File: config.mk
export PLATFORM = asap7
export DESIGN_NAME = dmem_arbiter
export DESIGN_NICKNAME = d
export VERILOG_FILES = /design/src/rtl/dmem_arbiter.sv
export SDC_FILE = /design/constraint.sdc
export NUM_CORES = 1
export LEC_CHECK = 0
export ABC_AREA = 1
export BUFFER_PORTS_ARGS = -buffer_cell BUFx2_ASAP7_75t_R
export CORE_UTILIZATION = 40
export CORNER = WC
export DETAILED_ROUTE_END_ITERATION = 8
export GPL_ROUTABILITY_DRIVEN = 0
export PLACE_DENSITY = 0.74
export SYNTH_ARGS = -nofsm -noshare
export SYNTH_HDL_FRONTEND = slang
export SYNTH_SLANG_ARGS = --single-unit
export TNS_END_PERCENT = 1
File: constraint.sdc
# times in ps, capacitances in fF
create_clock -name clk -period 870 [get_ports clk]
set_input_delay 87 -clock clk [delete_from_list [all_inputs] [get_ports clk]]
set_output_delay 87 -clock clk [all_outputs]
set_load 1 [all_outputs]
File: src/rtl/dmem_arbiter.sv
// dmem_arbiter: shares one single-port synchronous SRAM between the core and
// a debug/loader port. Every access walks IDLE -> ISSUE -> RESP -> IDLE, ties
// are broken round-robin, and ready/rdata are registered so that a request
// seen in IDLE at edge N is answered by a ready pulse after edge N+2.
// Optional feature: define DMEM_ARB_LED_EN to decode LED_ADDR as a 6-bit
// active-low LED register instead of an SRAM word.
module dmem_arbiter #(
    parameter logic [31:0] LED_ADDR = 32'd8,
    parameter int          AD_W     = 8
) (
    input  logic            clk,
    input  logic            sys_rst_n,
    input  logic            core_req,
    input  logic            core_we,
    input  logic [31:0]     core_addr,
    input  logic [31:0]     core_wdata,
    output logic [31:0]     core_rdata,
    output logic            core_ready,
    input  logic            dbg_req,
    input  logic            dbg_we,
    input  logic [31:0]     dbg_addr,
    input  logic [31:0]     dbg_wdata,
    output logic [31:0]     dbg_rdata,
    output logic            dbg_ready,
    output logic [AD_W-1:0] mem_ad,
    output logic [31:0]     mem_din,
    output logic            mem_wre,
    input  logic [31:0]     mem_dout,
    output logic [5:0]      led
);

`ifdef DMEM_ARB_LED_EN
    localparam bit LED_EN = 1'b1;
`else
    localparam bit LED_EN = 1'b0;
`endif

    typedef enum logic [1:0] {
        IDLE,
        ISSUE,
        RESP
    } state_t;

    state_t      state;
    state_t      state_next;

    // last_grant / grant_dbg: 1 means the debug port, 0 means the core.
    logic        last_grant;
    logic        grant_dbg;
    logic        lat_we;
    logic [31:0] lat_addr;
    logic [31:0] lat_wdata;

    logic        take;
    logic        pick_dbg;
    logic        led_hit;
    logic [31:0] resp_data;

    // Next-state and arbitration: in IDLE pick a single requester, or on a tie
    // the one that was not granted last time.
    always_comb begin
        state_next = state;
        take       = 1'b0;
        pick_dbg   = 1'b0;
        case (state)
            IDLE: begin
                if (core_req && dbg_req) begin
                    take     = 1'b1;
                    pick_dbg = ~last_grant;
                end else if (core_req) begin
                    take     = 1'b1;
                    pick_dbg = 1'b0;
                end else if (dbg_req) begin
                    take     = 1'b1;
                    pick_dbg = 1'b1;
                end
                if (take) begin
                    state_next = ISSUE;
                end
            end
            ISSUE:   state_next = RESP;
            RESP:    state_next = IDLE;
            default: state_next = IDLE;
        endcase
    end

    // State register; reset aborts any access in flight.
    always_ff @(posedge clk or negedge sys_rst_n) begin
        if (!sys_rst_n) begin
            state <= IDLE;
        end else begin
            state <= state_next;
        end
    end

    // Capture the winner's request and remember who won for the next tie.
    always_ff @(posedge clk or negedge sys_rst_n) begin
        if (!sys_rst_n) begin
            last_grant <= 1'b1;
            grant_dbg  <= 1'b0;
            lat_we     <= 1'b0;
            lat_addr   <= 32'd0;
            lat_wdata  <= 32'd0;
        end else if (take) begin
            last_grant <= pick_dbg;
            grant_dbg  <= pick_dbg;
            lat_we     <= pick_dbg ? dbg_we    : core_we;
            lat_addr   <= pick_dbg ? dbg_addr  : core_addr;
            lat_wdata  <= pick_dbg ? dbg_wdata : core_wdata;
        end
    end

    // The LED decode compares the full byte address; it is forced off when the
    // feature is not built, leaving LED_ADDR an ordinary SRAM word.
    assign led_hit = LED_EN && (lat_addr == LED_ADDR);

    // SRAM drive: word address wraps (byte offset and high bits dropped), and
    // the write strobe is only raised in ISSUE for a non-LED write.
    assign mem_ad  = lat_addr[AD_W+1:2];
    assign mem_din = lat_wdata;
    assign mem_wre = (state == ISSUE) && lat_we && !led_hit;

    // Response value: writes return zero, LED reads return the uninverted LED
    // pattern, everything else returns the SRAM output.
    always_comb begin
        resp_data = 32'd0;
        if (!lat_we) begin
            if (led_hit) begin
                resp_data = {26'd0, ~led};
            end else begin
                resp_data = mem_dout;
            end
        end
    end

    // Registered one-cycle ready pulse and sticky read data for the winner.
    always_ff @(posedge clk or negedge sys_rst_n) begin
        if (!sys_rst_n) begin
            core_ready <= 1'b0;
            dbg_ready  <= 1'b0;
            core_rdata <= 32'd0;
            dbg_rdata  <= 32'd0;
        end else begin
            core_ready <= 1'b0;
            dbg_ready  <= 1'b0;
            if (state == RESP) begin
                if (grant_dbg) begin
                    dbg_ready <= 1'b1;
                    dbg_rdata <= resp_data;
                end else begin
                    core_ready <= 1'b1;
                    core_rdata <= resp_data;
                end
            end
        end
    end

    // LED register, active-low; only an LED write in ISSUE changes it.
    always_ff @(posedge clk or negedge sys_rst_n) begin
        if (!sys_rst_n) begin
            led <= 6'h3F;
        end else if ((state == ISSUE) && lat_we && led_hit) begin
            led <= ~lat_wdata[5:0];
        end
    end

endmodule

[Word level (Yosys, flattened, before mapping)]
Cells that the tools add are included.
Storage, ports and cells
  flip-flop bits (word level): 113
  bits in latches: 0
  memory bits (writable): 0
  bits in read-only memories: 0
  input bits: 166
  memories kept: 0
Operators by class
  add/subtract/negate cells: 0
  $mul: 0
  div/mod/pow operators: 0
  $lt $le $gt $ge: 0
  equal/unequal tests: 3
  shift operators: 0
  multiplexer cells: 18
  bitwise gates (word level): 2
  reduce and logical (&&, ||, !) cells: 5
Operators by type and width (count)
  $mux 32: 2
  $mux 1: 13
  $mux 10: 1
  $pmux 2 s2: 1
  $reduce_and 2->1: 2
  $eq 2x1->1 const B: 1
  $eq 2x2->1 const B: 1
  $logic_and 1x1->1: 2
  $logic_not 2->1: 1
  $mux 2: 1
  $ne 2x1->1 const B: 1
  $not 1->1: 2

[Logic depth before layout (Yosys ltp)]
Gate-level depths: netlist of run 1.
  depth after elaboration: 6
  mapped depth: 6

[Least setup slack after synthesis of run 1]
No wires, ideal clock.
  path type: reg2reg
  from: reg state[1]
  to: reg core_rdata[14]
  setup time: 38.5 ps
  data arrival time: 302.2 ps
  required time: 831.5 ps
  slack: 529.3 ps
  cell stages (with the launch flop): 7
  path buffers: 2
  path through: DFFASRHQNx1 INVx1 AND3x1 BUFx5 BUFx4f NAND2x1 OAI21x1
Between the ends
  word-level cells in the longest chain between the ends: 2
RTL lines
  start, declared: line 44  | state_t state;
  start signal, assigned: line 92  | state <= state_next;
  $eq 2x2->1: line 146  | if (state == RESP) begin
  $reduce_and 2->1 (no source line)
  end signal, assigned: line 152  | core_rdata <= resp_data;
  end, declared: line 17  | output logic [31:0] core_rdata,
Every way passes these cells.
A chain may end at the register's enable or synchronous reset.

[Worst setup path after layout of run 1]
  from: reg state[0]
  to: reg lat_addr[6]
Between the ends
  word-level cells in the longest chain between the ends: 3
  elaborated cells between the ends (all ways): 4
  those cells by class: mux (3); reduce/logical (1)
RTL lines
  $logic_not 2->1 *: line 65  | case (state)
  $mux 1: line 65
  $mux 10: line 108  | lat_addr <= pick_dbg ? dbg_addr : core_addr;
  end signal, assigned: line 108
  end, declared: line 51  | logic [31:0] lat_addr;
Every way passes the cells marked *; elsewhere a longest branch is shown, timed or not.

==> summary.txt, run 1 <==
vias in the first global route: 6,224
Tmin final: 581 ps
largest net degree at the start of global routing: 68
Hold Path End: mem_din[6]
Core Box Area: 216 um2
PwrDens: 5240 nW/um2
clock skew: 9.81 ps
RSZ-0062 raised after global routing: false
TritonCTS clock tree: built
R2R Setup Slk: 289 ps
Port-buffer cells: 224
fin worst setup slack: 289 ps
Worst EP arrival: 674 ps
Pins Over Slew Limit: 0
Worst Min Path Start: dbg_wdata[6]
VDD IR max: 1.48 mV
register area: 42.1 um2
ratio of cells with drive above 1 in the final layout: 34.1%
CP max stage cell: NOR2x2
area of the multi-input gates: 36.3 um2
number of detailed-route iterations in the first pass: 4
Avg WL per Cell: 1.81 um
io pins: 279
Synth Cell Area: 88.0 um2
global routing usage on M3: 15.5%
setup TNS: 0 ps
Final setup viols: 0
wire length of the first global-routing pass: 3080 um
area grow syn2layout: 30.1%
max-cap violations: 0
WL M4: 279 um
CP max FO: 23
initial DRC count: 132
DP HPWL: 1440 um
P_leak: 1020 nW
placed cell count: 1,020
NumNets Final: 1,132
Synth top area share: 47.8%
M3 wire length: 887 um
DR vias: 6,509
GRT overflow: 0
post-synth top area cell: DFFASRHQNx1
Clk Latency, worst-skew pair: 101 ps
H-Tree Depth: 3
DRC violations left: 0
row count: 54
CTS Buf Count: 9
# fillers: 1,099
CTS Buffer Depth: 2
most used cell, CP: OAI21x1
Worst Setup Path Type: reg2reg
startpoint types: flip-flop
average size of a mapped cell: 0.145 um2
sequential area share after synthesis: 47.8%
post-place setup slack: 293 ps
Warnings, synthesis: 1
Worst Tran Pin Value: 252 ps
via/cell ratio: 6.03
Post-Syn Instances: 608
die area: 283 um2
Worst Hold Class: in2reg
post-CTS resize count: 0
commonest non-fill, non-tap cell in the layout: BUFx2
gr usage total: 8.41%
FF-to-FF path depth: 5
worst r2r dst: lat_addr[6]
GRT busiest layer: M2
final hold violations: 0
n_diodes: 0
Die W: 16.8 um
CP required: 963 ps
status: finished, final reports clean
initial core utilization: 40.8%
Post-DRT Antenna Nets: 0
Die H: 16.8 um
CTS root buf: BUFx4
WL final: 1950 um
Critical Path End Type: flip-flop
routing usage on M4: 4.70%
crit path cell chain: NAND2x2 > NOR2x2 > BUFx5 > OAI21x1 > OAI21x1
final cell count without fillers: 1,079
M2 usage: 17.9%
most frequent cells in the layout: BUFx2, OAI21x1, TIEHIx1
crit share post-route: 66.8%
ranking of synthesized cells by area: DFFASRHQNx1, OAI21x1, NAND2x1
Worst R2R Start: state[0]
Yosys cell types: 17
Worst path max stage delay: 155 ps
Slew headroom: 21.3%
Fmax: 1.72 GHz
CTS clk-pin slew, worst paths: 54 ps
WL M2: 667 um
post-synthesis register bit count: 111
clock sink total: 111
cell depth of the worst hold path: 3
sequential cells by signal (all words and copies together), names as in the netlist:
signal      cells
grant_dbg       1
lat_we          1
last_grant      1
lat_addr        8
dbg_rdata      32
core_rdata     32
core_ready      1
mem_din        32
state           2
dbg_ready       1
power by group:
part | switching, mW | internal [mW] | leakage, nW
clock network | 0.0452 | 0.0205 | 30.5
logic | 0.185 | 0.127 | 742
registers | 0.0305 | 0.191 | 250
total | 0.261 | 0.339 | 1020
worst max-delay path, delay by kind of cell (launching register included):
| family | cells | cell delay (ps) |
|---|---|---|
| simple gates | 2 | 278 |
| buf+inv | 1 | 115 |
| flops | 1 | 128 |
| compound gates | 2 | 44 |
cells by family (layout without fill, tap and decap cells):
family / Yosys count / after routing / share of synthesized area [%]
other cells: 1 / 117 / 0.0497
flops: 111 / 111 / 47.8
compound gates: 232 / 232 / 30.7
buf+inv: 160 / 407 / 10.9
simple gates: 104 / 104 / 10.5
layout make-up:
type	count	area share, %
well taps	108	2.75
clock buffers	9	0.802
multi-input cells	336	31.7
clock inverters	7	1.29
inverters	113	4.34
tie cells	117	4.47
repair buffers	278	17.9
flip-flops and latches	111	36.7
Yosys cell counts:
cell,count
OAI21x1,190
INVx1,112
DFFASRHQNx1,111
NAND2x1,65
AOI21x1,42
AND2x2,33
BUFx2,29
BUFx3,6
BUFx4f,6
BUFx12f,4
AND3x1,2
BUFx5,2
NOR2x2,2
INVx2,1
NAND2x2,1
NOR2x1,1
TIEHIx1,1
metal layers:
metal | part of all wire, % | up-vias
M1 | - | 2499
M2 | 34 | 3440
M3 | 45 | 440
M4 | 14 | 128
M5 | 5.9 | 2
M6 | 0 | 0
M7 | 0 | -
metrics by stage:
step	total power, mW	hold slack, ps	util (%)	cell area [um2]
global placement	0.536	81.3	50.5	109
global route	0.629	0.278	53.1	115
detailed placement	0.540	82.0	50.5	109
finish	0.601	8.83	53.1	115
floorplan	0.457	44.2	-	93.1
CTS	0.606	0.0162	52.7	114
worst max-delay path by stage:
stage               slack (ps)  depth (start not counted)             end      from
detailed placement         293                          5     lat_addr[4]  state[0]
global placement           297                          5     lat_addr[3]  state[0]
global route               262                          5          lat_we  state[0]
finish                     289                          5     lat_addr[6]  state[0]
CTS                        284                          5     lat_addr[6]  state[0]
floorplan                  529                          6  core_rdata[14]  state[1]
timing repair:
item | CTS | global route
setup buffers | 0 | 0
hold buffers | 30 | 13
endpoints found under the setup margin | 0 | 0
hold endpoints to repair | 30 | 13
Power figures use the tool's default switching activity.
==> run 2, diff against run 1 <==
Settings changed: PLACE_DENSITY 0.74 to 0.77.
Clock period 870 ps to 514 ps, I/O delays scaled along.
==> summary.txt, run 2 (same netlist as run 1, synthesis figures left out) <==
WL M4: 305 um (+9.3%)
Critical Path End Type: flip-flop
max layer used: M5
NumNets Final: 1,279 (+13%)
Die H: 16.8 um (unchanged)
Tot Pwr: 1.08 mW (+79%)
initial DRC count: 144 (+9.1%)
Pins Over Slew Limit: 0 (unchanged)
Port-buffer cells: 224 (unchanged)
io pins: 279 (unchanged)
CP required: 585 ps (-377 ps)
TritonCTS clock tree: built
final instance area: 125 um2 (+9.1%)
setup TNS: 0 ps (unchanged)
row count: 54 (unchanged)
CTS clk-pin slew, worst paths: 52 ps (-2 ps)
CTS Buf Count: 9 (unchanged)
initial core utilization: 40.8% (unchanged)
largest net degree at the start of global routing: 66 (-2.9%)
number of detailed-route iterations in the first pass: 4 (unchanged)
Clk Latency, worst-skew pair: 99 ps (-2 ps)
startpoint types: flip-flop
CTS Buffer Depth: 2 (unchanged)
WL M2: 696 um (+4.3%)
area of placed instances: 110 um2 (+0.68%)
via/cell ratio: 6.01 (-0.38%)
M3 wire length: 1100 um (+23%)
P_leak: 1170 nW (+15%)
PwrDens: 8630 nW/um2 (+65%)
Tmin final: 430 ps (-152 ps)
Slew headroom: 26.4% (+5.1 points)
DR vias: 7,368 (+13%)
ratio of cells with drive above 1 in the final layout: 42.8% (+8.7 points)
vias in the first global route: 7,207 (+16%)
Core Box Area: 216 um2 (unchanged)
Worst Hold Class: in2reg
Worst Tran Pin Value: 235 ps (-16.4 ps)
Fmax: 2.33 GHz (+35%)
final hold violations: 0 (unchanged)
Final setup viols: 0 (unchanged)
clock sink total: 111 (unchanged)
commonest non-fill, non-tap cell in the layout: BUFx2
VDD IR max: 2.58 mV (+74%)
status: finished, final reports clean
RSZ-0062 raised after global routing: false
most frequent cells in the layout: BUFx2, OAI21x1, TIEHIx1
Die W: 16.8 um (unchanged)
wire length of the first global-routing pass: 3550 um (+15%)
die area: 283 um2 (unchanged)
post-CTS resize count: 0 (unchanged)
CP max FO: 16 (-30%)
gr usage total: 9.66% (+1.2 points)
max-cap violations: 0 (unchanged)
WL final: 2220 um (+14%)
H-Tree Depth: 3 (unchanged)
Post-DRT Antenna Nets: 0 (unchanged)
DRC violations left: 0 (unchanged)
Avg WL per Cell: 1.81 um (about the same)
Worst EP arrival: 501 ps (-173 ps)
n_diodes: 0 (unchanged)
GRT overflow: 0 (unchanged)
# Post-CTS Setup Buffers: 0 (unchanged)
DP HPWL: 1500 um (+4.5%)
Worst Setup Path Type: reg2reg
crit share post-route: 83.6% (+17 points)
clock skew: 8.34 ps (-1.47 ps)
area grow syn2layout: 41.9%
CTS root buf: BUFx4
[run 2: changes by cell type in the layout (fill, tap and decap cells not counted), sizes merged]
cell / before / now
BUF: 287 / 434
CKINVDC: 3 / 1
INV: 117 / 119
[run 2: final cells by class]
type                    count  area (um2)
clock buffers               9       0.919
clock inverters             7       0.889
fillers                  1102        90.8
inverters                 113        4.97
multi-input cells         336        36.3
flip-flops and latches    111        42.1
well taps                 108        3.15
tie cells                 117        5.12
repair buffers            425        31.4
[run 2: final timing paths]
check                                      end            from  slack [ps]  cells after the start
worst max-delay path               mem_din[14]        state[0]          84                      6
max in group asynchronous        dbg_rdata[24]       sys_rst_n         334                      4
worst min register to register  core_rdata[11]  core_rdata[11]          80                      1
worst max register to register     mem_din[14]        state[0]          84                      6
worst min-delay path              dbg_rdata[9]     mem_dout[9]           7                      4
min in group asynchronous        dbg_rdata[14]       sys_rst_n          15                      3
[run 2: what timing repair did]
| item | in CTS | in global routing |
|---|---|---|
| hold buffers | 165 | 18 |
| endpoints found under the setup margin | 0 | 0 |
| endpoints found under the hold margin | 109 | 31 |
[run 2: stage by stage]
stage	hold WS, ps	setup WS, ps	utilization, %	instances
after floorplan	8.56	173	-	724
after global placement	81.5	127	50.9	1027
after detailed placement	82.1	126	50.9	1027
after CTS	0.0379	93.2	57.3	1208
after global routing	-0.524	66.6	57.9	1226
final	6.90	84.5	57.9	1226
[run 2: layer usage]
metal,vias up,GRT usage (%)
M1,2793,-
M3,577,19.6
M6,0,0
M4,130,4.49
M7,-,0
M5,0,3.57
M2,3868,19.7
[run 2: power by group]
part / internal (mW) / leakage [nW] / switching [mW]
combinational: 0.261 / 896 / 0.336
sequential: 0.323 / 250 / 0.0529
clock: 0.0319 / 26.3 / 0.0715
total: 0.616 / 1170 / 0.461
[run 2: worst max-delay path: stages, from the launching register on]
cell         delay (ps)
DFFASRHQNx1         121
NAND2x2              37
NOR2x2               65
BUFx5                88
OAI21x1              31
OAI21x1              21
BUFx2                30
==> run 3, diff against run 2 <==
Clock period 514 ps to 350 ps, I/O delays scaled along.
==> summary.txt, run 3 (same netlist as run 1, synthesis figures left out) <==
status: finished, final reports clean
M3 wire length: 1140 um (+3.8%)
CTS clk-pin slew, worst paths: 49 ps (-3 ps)
Port-buffer cells: 224 (unchanged)
clock skew: 7.36 ps (-0.976 ps)
routing usage on M4: 4.90% (+0.42 points)
most frequent cells in the layout: BUFx2, OAI21x1, TIEHIx1
gr usage total: 9.97% (+0.31 points)
P_leak: 1290 nW (+9.8%)
Avg WL per Cell: 1.80 um (-0.51%)
CTS root buf: BUFx4
R2R Setup Slk: 12 ps (-72 ps)
Die W: 16.8 um (unchanged)
wire length of the first global-routing pass: 3650 um (+2.9%)
final hold violations: 0 (unchanged)
NumNets Final: 1,317 (+3.0%)
startpoint types: flip-flop
GRT busiest layer: M3
CTS Buffer Depth: 2 (unchanged)
ratio of cells with drive above 1 in the final layout: 44.7% (+2.0 points)
number of detailed-route iterations in the first pass: 4 (unchanged)
fin worst setup slack: 3.66 ps (-80.8 ps)
CP max stage cell: DFFASRHQNx1
DP HPWL: 1560 um (+4.1%)
crit path from: state[1]
initial core utilization: 40.8% (unchanged)
DR vias: 7,516 (+2.0%)
GRT overflow: 0 (unchanged)
Slew headroom: 21.3% (-5.1 points)
combinational power share: 54.8% (-0.7 points)
initial DRC count: 110 (-24%)
Layout Utilization: 60.1% (+2.2 points)
io pins: 279 (unchanged)
die area: 283 um2 (unchanged)
area grow syn2layout: 47.2%
Clk pwr share: 9.9% (+0.3 points)
VDD IR max: 4.43 mV (+72%)
Tmin final: 346 ps
TritonCTS clock tree: built
Tot Pwr: 1.57 mW (+45%)
via/cell ratio: 5.95 (-1.1%)
H-Tree Depth: 3 (unchanged)
CP required: 315 ps (-270 ps)
final instance area: 130 um2 (+3.7%)
Post-DRT Antenna Nets: 0 (unchanged)
WL M2: 698 um (+0.29%)
largest net degree at the start of global routing: 36 (-45%)
Pins Over Slew Limit: 0 (unchanged)
Worst path max stage delay: 107 ps (-15 ps)
CP max FO: 3 (-13)
M2 usage: 20.1% (+0.38 points)
commonest non-fill, non-tap cell in the layout: BUFx2
Worst EP arrival: 311 ps (-190 ps)
vias in the first global route: 7,474 (+3.7%)
crit share post-route: 99.0%
clock sink total: 111 (unchanged)
Fmax: 2.89 GHz
crit path to: mem_wre
Worst Tran Pin Value: 252 ps (+16.5 ps)
post-place setup slack: 12.3 ps (-113 ps)
Core Box Area: 216 um2 (unchanged)
n_diodes: 0 (unchanged)
Final setup viols: 0 (unchanged)
FF-to-FF path depth: 6 (unchanged)
Worst Hold Class: in2reg
max-cap violations: 0 (unchanged)
PwrDens: 12,100 nW/um2 (+40%)
DRC violations left: 0 (unchanged)
Worst Setup Path Type: reg2out
Net Sw Power: 0.666 mW (+44%)
register share of total power: 35.3% (+0.4 points)
CTS Buf Count: 9 (unchanged)
crit path cell chain: INVx2 > NOR2x1 > AND2x2 > BUFx6f
area of placed instances: 112 um2 (+2.1%)
Internal: 0.899 mW (+46%)
Worst R2R Start: state[0]
Critical Path End Type: output pin
Clk Latency, worst-skew pair: 98 ps (about the same)
switching power share of the total: 42.5% (-0.23 points)
worst r2r dst: lat_addr[6]
WL final: 2270 um (+2.6%)
Die H: 16.8 um (unchanged)
WL M4: 326 um (+6.9%)
RSZ-0062 raised after global routing: true
global routing usage on M3: 20.9% (+1.3 points)
row count: 54 (unchanged)
## run 3: worst min-delay path by stage
stage | startpoint | to | slack (ps) | cells past startpoint
after global placement | sys_rst_n | core_rdata[21] | 61 | 1
after CTS | core_wdata[23] | mem_din[23] | 2 | 5
after global routing | core_addr[8] | lat_addr[8] | 0.8 | 5
after floorplan | sys_rst_n | last_grant | -8 | 0
after detailed placement | sys_rst_n | dbg_rdata[21] | 60 | 1
final | core_wdata[21] | mem_din[21] | 6 | 5
## run 3: through the flow
stage,cells,TNS (ps),hold slack (ps)
6_report,1264,0,6.49
2_1_floorplan,724,0,-7.84
3_5_place_dp,1044,0,60.5
5_1_grt,1264,-15.0,0.777
3_3_place_gp,1044,0,60.8
4_1_cts,1262,-0.873,2.49
## run 3: layout make-up
| class | instances | area [um2] |
|---|---|---|
| Clock buffer | 11 | 1.20 |
| Fill cell | 1016 | 86.1 |
| Tie cell | 117 | 5.12 |
| Multi-Input combinational cell | 336 | 36.3 |
| Inverter | 113 | 4.99 |
| Clock inverter | 5 | 0.875 |
| Sequential cell | 111 | 42.1 |
| Timing Repair Buffer | 463 | 35.9 |
| Tap cell | 108 | 3.15 |
## run 3: power groups by stage
stage                     clock [mW]  sequential, mW  combinational, mW
after CTS                      0.156           0.552              0.848
final                          0.155           0.552              0.858
after global routing           0.165           0.561              0.908
after detailed placement           0           0.563              0.811
after global placement             0           0.560              0.803
after floorplan                    0           0.553              0.583
## run 3: critical path: cells and delay by family, from the launching register on
family	cells	cell delay, ps
buf+inv	2	51
flops	1	107
simple gates	2	56
## run 3: routing by layer
metal  vias up  part of all wire (%)
M1        2869                     -
M2        3922                    31
M3         598                    50
M4         127                    14
M5           0                   4.8
M6           0                     0
M7           -                     0
## run 3: timing repair
action | CTS | global route
gates cloned | 0 | 0
setup buffers | 3 | 1
setup endpoints to repair | 1 | 51
hold buffers | 199 | 1
endpoints found under the hold margin | 140 | 1
resized for setup | 3 | 9
